`config.mk`:
```
export PLATFORM = ihp-sg13g2
export DESIGN_NAME = svc_axi_stripe_rd_seg
export DESIGN_NICKNAME = d
export VERILOG_FILES = /design/src/rtl/svc_axi_stripe_pkg.sv /design/src/rtl/svc_axi_stripe_rd_seg_fifo.sv /design/src/rtl/svc_axi_stripe_rd_seg.sv
export SDC_FILE = /design/constraint.sdc
export NUM_CORES = 1
export LEC_CHECK = 0
export BUFFER_PORTS_ARGS = -buffer_cell sg13g2_buf_2
export CORE_MARGIN = 20
export CORE_UTILIZATION = 25
export CTS_CLUSTER_DIAMETER = 120
export CTS_CLUSTER_SIZE = 5
export DETAILED_ROUTE_END_ITERATION = 12
export HOLD_SLACK_MARGIN = 0.02
export SETUP_SLACK_MARGIN = 0.2
export SLEW_MARGIN = 20
export SYNTH_ARGS = -nofsm -noshare
export SYNTH_HDL_FRONTEND = slang
export SYNTH_SLANG_ARGS = --single-unit
```
`constraint.sdc`:
```
create_clock -name clk -period 2.85 [get_ports clk]
set_input_delay 0.285 -clock clk [delete_from_list [all_inputs] [get_ports clk]]
set_output_delay 0.285 -clock clk [all_outputs]
set_load 0.02 [all_outputs]
```
`src/rtl/svc_axi_stripe_pkg.sv`:
```
// Shared types and AXI encodings for the striped AXI4 read splitter.
package svc_axi_stripe_pkg;
  typedef enum logic [1:0] {IDLE, ISSUE, DRAIN, ERR} state_e;

  localparam logic [1:0] AXI_BURST_INCR  = 2'b01;
  localparam logic [1:0] AXI_RESP_OKAY   = 2'b00;
  localparam logic [1:0] AXI_RESP_SLVERR = 2'b10;
endpackage

```
`src/rtl/svc_axi_stripe_rd_seg_fifo.sv`:
```
// Segment-order FIFO: remembers which subordinate owns each issued segment.
module svc_sync_fifo_seg #(
  parameter int WIDTH = 1,
  parameter int DEPTH = 4
) (
  input  logic             clk,
  input  logic             rst,
  input  logic             i_push,
  input  logic [WIDTH-1:0] i_data,
  input  logic             i_pop,
  output logic [WIDTH-1:0] o_data,
  output logic             o_full,
  output logic             o_empty
);
  localparam int AW = (DEPTH > 1) ? $clog2(DEPTH) : 1;

  logic [WIDTH-1:0] r_mem [DEPTH];
  logic [AW-1:0]    r_wr_ptr;
  logic [AW-1:0]    r_rd_ptr;
  logic [AW:0]      r_count;
  logic             w_push;
  logic             w_pop;

  assign w_push  = i_push && !o_full;
  assign w_pop   = i_pop && !o_empty;
  assign o_full  = (r_count == (AW+1)'(DEPTH));
  assign o_empty = (r_count == '0);
  assign o_data  = r_mem[r_rd_ptr];

  always_ff @(posedge clk) begin
    // NOTE: non-blocking assignments keep every register sampling pre-edge values.
    if (rst) begin
      r_wr_ptr <= '0;
      r_rd_ptr <= '0;
      r_count  <= '0;
    end else begin
      if (w_push) r_wr_ptr <= r_wr_ptr + AW'(1);
      if (w_pop)  r_rd_ptr <= r_rd_ptr + AW'(1);
      case ({w_push, w_pop})
        2'b10:   r_count <= r_count + (AW+1)'(1);
        2'b01:   r_count <= r_count - (AW+1)'(1);
        default: r_count <= r_count;
      endcase
    end
  end

  // NOTE: storage is not reset; the pointers alone define which entries are valid.
  always_ff @(posedge clk) begin
    if (w_push) r_mem[r_wr_ptr] <= i_data;
  end
endmodule

```
`src/rtl/svc_axi_stripe_rd_seg.sv`:
```
// AXI4 read splitter: cuts INCR bursts at stripe boundaries across NUM_S
// subordinates and returns the R beats upstream in original order.
module svc_axi_stripe_rd_seg
  import svc_axi_stripe_pkg::*;
#(
  parameter int NUM_S          = 2,
  parameter int AXI_ADDR_WIDTH = 21,
  parameter int AXI_DATA_WIDTH = 16,
  parameter int AXI_ID_WIDTH   = 6,
  parameter int STRIPE_BEATS   = 4,
  parameter int SEG_FIFO_DEPTH = 4,
  localparam int SAW           = AXI_ADDR_WIDTH - $clog2(NUM_S)
) (
  input  logic                                       clk,
  input  logic                                       rst,
  input  logic                                       s_axi_arvalid,
  output logic                                       s_axi_arready,
  input  logic [AXI_ID_WIDTH-1:0]                    s_axi_arid,
  input  logic [AXI_ADDR_WIDTH-1:0]                  s_axi_araddr,
  input  logic [7:0]                                 s_axi_arlen,
  input  logic [2:0]                                 s_axi_arsize,
  input  logic [1:0]                                 s_axi_arburst,
  output logic                                       s_axi_rvalid,
  input  logic                                       s_axi_rready,
  output logic [AXI_ID_WIDTH-1:0]                    s_axi_rid,
  output logic [AXI_DATA_WIDTH-1:0]                  s_axi_rdata,
  output logic [1:0]                                 s_axi_rresp,
  output logic                                       s_axi_rlast,
  output logic [NUM_S-1:0]                           m_axi_arvalid,
  input  logic [NUM_S-1:0]                           m_axi_arready,
  output logic [NUM_S-1:0][AXI_ID_WIDTH-1:0]         m_axi_arid,
  output logic [NUM_S-1:0][SAW-1:0]                  m_axi_araddr,
  output logic [NUM_S-1:0][7:0]                      m_axi_arlen,
  output logic [NUM_S-1:0][2:0]                      m_axi_arsize,
  output logic [NUM_S-1:0][1:0]                      m_axi_arburst,
  input  logic [NUM_S-1:0]                           m_axi_rvalid,
  output logic [NUM_S-1:0]                           m_axi_rready,
  input  logic [NUM_S-1:0][AXI_ID_WIDTH-1:0]         m_axi_rid,
  input  logic [NUM_S-1:0][AXI_DATA_WIDTH-1:0]       m_axi_rdata,
  input  logic [NUM_S-1:0][1:0]                      m_axi_rresp,
  input  logic [NUM_S-1:0]                           m_axi_rlast
);
  localparam int O    = $clog2(AXI_DATA_WIDTH / 8);
  localparam int NS_W = $clog2(NUM_S);
  localparam int SB_W = $clog2(STRIPE_BEATS);
  localparam int BW   = AXI_ADDR_WIDTH - O;

  state_e                  r_state;
  logic                    r_arready;
  logic [AXI_ID_WIDTH-1:0] r_id;
  logic [BW-1:0]           r_beat;
  logic [8:0]              r_remaining;
  logic [7:0]              r_len;
  logic [7:0]              r_rcnt;
  logic [NUM_S-1:0]        r_arvalid;
  logic [NS_W-1:0]         r_ar_sub;
  logic [SAW-1:0]          r_araddr;
  logic [7:0]              r_arlen;
  logic [8:0]              r_seg_beats;

  logic [BW-1:0]   w_stripe, w_row, w_off, w_sub_beat;
  logic [NS_W-1:0] w_sub, w_head;
  logic [SAW-1:0]  w_sub_addr;
  logic [8:0]      w_room, w_seg;
  logic            w_ar_hs, w_up_hs, w_pop, w_full, w_empty, w_final_beat;
  logic            w_unused;

  // Stripe geometry of the next beat to issue.
  assign w_stripe   = r_beat >> SB_W;
  assign w_sub      = w_stripe[NS_W-1:0];
  assign w_row      = w_stripe >> NS_W;
  assign w_off      = r_beat & BW'(STRIPE_BEATS - 1);
  assign w_sub_beat = (w_row << SB_W) | w_off;
  assign w_sub_addr = SAW'(w_sub_beat << O);
  assign w_room     = 9'(STRIPE_BEATS) - 9'(w_off);
  assign w_seg      = (r_remaining < w_room) ? r_remaining : w_room;

  assign w_ar_hs      = |(r_arvalid & m_axi_arready);
  assign w_up_hs      = s_axi_rvalid && s_axi_rready;
  assign w_final_beat = (r_rcnt == r_len);
  assign w_pop        = w_up_hs && !w_empty && m_axi_rlast[w_head];

  svc_sync_fifo_seg #(.WIDTH(NS_W), .DEPTH(SEG_FIFO_DEPTH)) u_seg_fifo (
    .clk     (clk),
    .rst     (rst),
    .i_push  (w_ar_hs),
    .i_data  (r_ar_sub),
    .i_pop   (w_pop),
    .o_data  (w_head),
    .o_full  (w_full),
    .o_empty (w_empty)
  );

  always_comb begin
    // NOTE: every output gets a default first so no path leaves a latch.
    m_axi_rready = '0;
    s_axi_rvalid = 1'b0;
    s_axi_rdata  = '0;
    s_axi_rresp  = AXI_RESP_OKAY;
    s_axi_rlast  = 1'b0;
    if (r_state == ERR) begin
      s_axi_rvalid = 1'b1;
      s_axi_rresp  = AXI_RESP_SLVERR;
      s_axi_rlast  = w_final_beat;
    end else if (!w_empty) begin
      s_axi_rvalid         = m_axi_rvalid[w_head];
      s_axi_rdata          = m_axi_rdata[w_head];
      s_axi_rresp          = m_axi_rresp[w_head];
      s_axi_rlast          = m_axi_rlast[w_head] && w_final_beat;
      m_axi_rready[w_head] = s_axi_rready;
    end
  end

  always_ff @(posedge clk) begin
    if (rst) begin
      r_state     <= IDLE;
      r_arready   <= 1'b0;
      r_arvalid   <= '0;
      r_id        <= '0;
      r_beat      <= '0;
      r_remaining <= '0;
      r_len       <= '0;
      r_rcnt      <= '0;
      r_ar_sub    <= '0;
      r_araddr    <= '0;
      r_arlen     <= '0;
      r_seg_beats <= '0;
    end else begin
      if (w_up_hs) r_rcnt <= r_rcnt + 8'd1;
      case (r_state)
        IDLE: begin
          if (r_arready && s_axi_arvalid) begin
            r_arready   <= 1'b0;
            r_id        <= s_axi_arid;
            r_beat      <= s_axi_araddr[AXI_ADDR_WIDTH-1:O];
            r_len       <= s_axi_arlen;
            r_remaining <= {1'b0, s_axi_arlen} + 9'd1;
            r_rcnt      <= '0;
            r_state     <= (s_axi_arburst != AXI_BURST_INCR || s_axi_arsize != 3'(O)) ? ERR : ISSUE;
          end else begin
            r_arready <= 1'b1;
          end
        end
        ISSUE: begin
          if (w_ar_hs) begin
            r_arvalid   <= '0;
            r_beat      <= r_beat + BW'(r_seg_beats);
            r_remaining <= r_remaining - r_seg_beats;
            if (r_remaining == r_seg_beats) r_state <= DRAIN;
          end else if (r_arvalid == '0 && !w_full) begin
            // A raised request always has FIFO room: only our own handshakes push.
            r_arvalid   <= NUM_S'(1) << w_sub;
            r_ar_sub    <= w_sub;
            r_araddr    <= w_sub_addr;
            r_arlen     <= 8'(w_seg - 9'd1);
            r_seg_beats <= w_seg;
          end
        end
        DRAIN, ERR: begin
          if (w_up_hs && s_axi_rlast) begin
            r_state   <= IDLE;
            r_arready <= 1'b1;
          end
        end
        default: r_state <= IDLE;
      endcase
    end
  end

  assign s_axi_arready = r_arready;
  assign s_axi_rid     = r_id;
  assign m_axi_arvalid = r_arvalid;
  assign m_axi_arid    = {NUM_S{r_id}};
  assign m_axi_araddr  = {NUM_S{r_araddr}};
  assign m_axi_arlen   = {NUM_S{r_arlen}};
  assign m_axi_arsize  = {NUM_S{3'(O)}};
  assign m_axi_arburst = {NUM_S{AXI_BURST_INCR}};

  // Subordinate rid and sub-beat address bits carry no information here.
  assign w_unused = ^{m_axi_rid, s_axi_araddr};
endmodule

```
==> flow_summary.ini <==
[sta]
fin_setup_tns_ns = 0
slew_violations = 0
worstMarginPinSlew_ns = 0.528
fin_crit_sh_pct = 69.2
drv_fanout = 1
fin_worst_skew_ns = 0.00474
fmax_mhz = 507
setup_viol = 0
rsz0062_at_grt = false
setup_slack_ns = 0.879
hold_viol = 0
max_slew_margin_pct = 78.9
finalCriticalPeriod_ns = 1.97

[grt]
grt_max_degree = 17
grt_pass1_vias = 5681
grt_pass1_wl_um = 39100
grt_overflow_total = 0
grt_usage_pct = 5.55
antenna_found_initial = 0

[floorplan]
io-pin-count = 207
die_h_um = 249
fp-row-count = 54
dieArea_mm2 = 0.0619
start_util_pct = 25.6
tap_cells = 0
dieWidth_um = 249
coreArea_mm2 = 0.0425

[synthesis]
ys.warnings.count = 1
ys_ff_latch = 95
synth_cell_types = 35
synth_cells = 770
syn_area_mm2 = 0.0109
avgSynthCellArea_um2 = 14.1
seq_area_frac_synth_pct = 42.7

[drt]
vias_per_cell = 5.39
post_drt_wl_per_cell_um = 26.1
wirelength_um = 26300
wl_metal2_um = 13300
maxUsedRoutingLayer = Metal5
drc_errors = 0
drt_iter0_drc = 219
ant_nets = 0
dr.pass1.iters = 4
wl_metal4_um = 408
route.metal3.wl_um = 12500
via_count = 5437

[placed_design]
port_buffers = 181
place_hpwl_um = 21800
gp_congestion = 0.573
dp.cells = 990
pre_cts_ws_ns = 0.948

[cells_and_area]
regArea_mm2 = 0.00465
final_common_cell = buf_2
diodes = 0
fillers = 2877
layout-drive-gt1-share_pct = 20.0
fin_nets = 1107
multiInputGateArea_mm2 = 0.00519
syn2layout_area_growth_pct = 23.6
instances_no_fill = 1008
layout_common_cells = 181 x buf_2, 144 x nand2_1, 99 x tiehi

[clocking]
htreeDepth = 4
clock-sinks = 95
clk_pin_slew_ns = 0.03
post_cts_resized = 0
cts.path.max_buffers = 2
cts_root_buffer = buf_8
cts_buffers = 17
postCtsSetupBuffers = 0
clk_latency_ns = 0.30
ctsHoldBuffers = 0
cts_tree = done

[power]
p_leak_nw = 1870
power_density_mw_per_mm2 = 287
ir_worst_vdd_mv = 14.2
total_power_mw = 3.86

[hold_path]
hp-class = in -> reg

[setup_path]
cp_max_fo = 8
r2r_setup_slack_ns = 1.01
worst_ep_arrival_time_ns = 1.69
critPathCaptureType = output port
worstPathRequired_ns = 2.57
start_kind = flop
criticalPathCategory = reg -> out

[flow_run]
maxCapViolations = 0

[run_status]
status = finished with violations
violations = max-fanout violations
power breakdown:
group | internal (mW) | switching [mW]
logic | 0.237 | 0.374
registers | 1.93 | 0.0673
clock network | 0.841 | 0.409
total | 3.01 | 0.850
final timing paths:
path / from / to / depth (start not counted)
min: s_axi_arid[2] / s_axi_rid[2]$_SDFFE_PP0P_ / 3
max: flop / s_axi_rvalid / 5
min reg2reg: r_len[0]$_SDFFE_PP0P_ / r_len[0]$_SDFFE_PP0P_ / 2
max reg2reg: flop / u_seg_fifo.r_count[1]$_SDFFE_PP0P_ / 7
state kept, by name, summed over array words and instances, names as in the netlist, 2 cells and up, named ones only:
name and count:
r_beat 20, r_araddr 19, r_remaining 9, r_len 8, r_rcnt 8, s_axi_rid 6, u_seg_fifo.r_mem 4, r_arlen 3
r_seg_beats 3, u_seg_fifo.r_count 3, m_axi_arvalid 2, r_state 2, u_seg_fifo.r_rd_ptr 2, u_seg_fifo.r_wr_ptr 2
metrics by stage:
step	util (%)	instance area (um^2)	hold WS (ns)
6_report	31.6	13500	0.157
5_1_grt	31.6	13500	0.137
4_1_cts	31.6	13500	0.133
3_5_place_dp	29.9	12700	0.301
3_3_place_gp	29.9	12700	0.294
2_1_floorplan	-	11700	0.273
critical path, stage by stage, from the launching register on:
cell,delay [ns]
dfrbpq_1,0.20
mux4_1,0.26
buf_1,0.16
mux2_1,0.22
o21ai_1,0.35
buf_2,0.20
routing by layer:
layer   track usage (%)  vias to the layer above
Metal1                -                     2981
Metal2             12.9                     2397
Metal3             9.59                       56
Metal4                0                        3
Metal5                0                        -
synth_stat cells:
master    instances  area share, %
a21o_1            9            1.0
a21oi_1          90            7.5
a221oi_1         15            2.0
a22oi_1          12            1.2
and2_1           14            1.2
and3_1            7           0.82
and4_1            1           0.13
buf_1            88            5.9
buf_2            20            1.7
buf_4             6           0.80
buf_8             2           0.43
dfrbpq_1         95             43
inv_1            15           0.75
mux2_1           15            2.5
mux4_1            1           0.35
nand2_1         144            9.6
nand2b_1         15            1.2
nand3_1          17            1.4
nand3b_1          4           0.47
nand4_1          11            1.1
nor2_1           67            4.5
nor2_2            1           0.10
nor2b_1           7           0.58
nor3_1           15            1.2
nor3_2            1           0.15
nor4_1            6           0.60
nor4_2            2           0.40
o21ai_1          35            2.9
or2_1             8           0.67
or3_1             3           0.35
or4_1             4           0.53
tiehi             1          0.067
tielo             1          0.067
xnor2_1          14            1.9
xor2_1           24            3.2
kinds of logic after synthesis:
| group | synth area share, % |
|---|---|
| flip-flops | 42.7 |
| AND/OR/NAND/NOR | 25.0 |
| multiplexers | 2.85 |
| AO/OA/AOI/OAI | 14.7 |
| other | 0.133 |
| buffers and inverters | 9.51 |
| XOR/XNOR | 5.07 |
final cells by class:
type	count	share of cell area [%]
clock buffers	17	5.57
clock inverters	1	0.0404
inverters	15	0.607
multi-input cells	542	38.5
flip-flops and latches	95	34.6
tie cells	107	5.77
repair buffers	231	14.9
No activity file was read; power rests on OpenSTA's default activity.
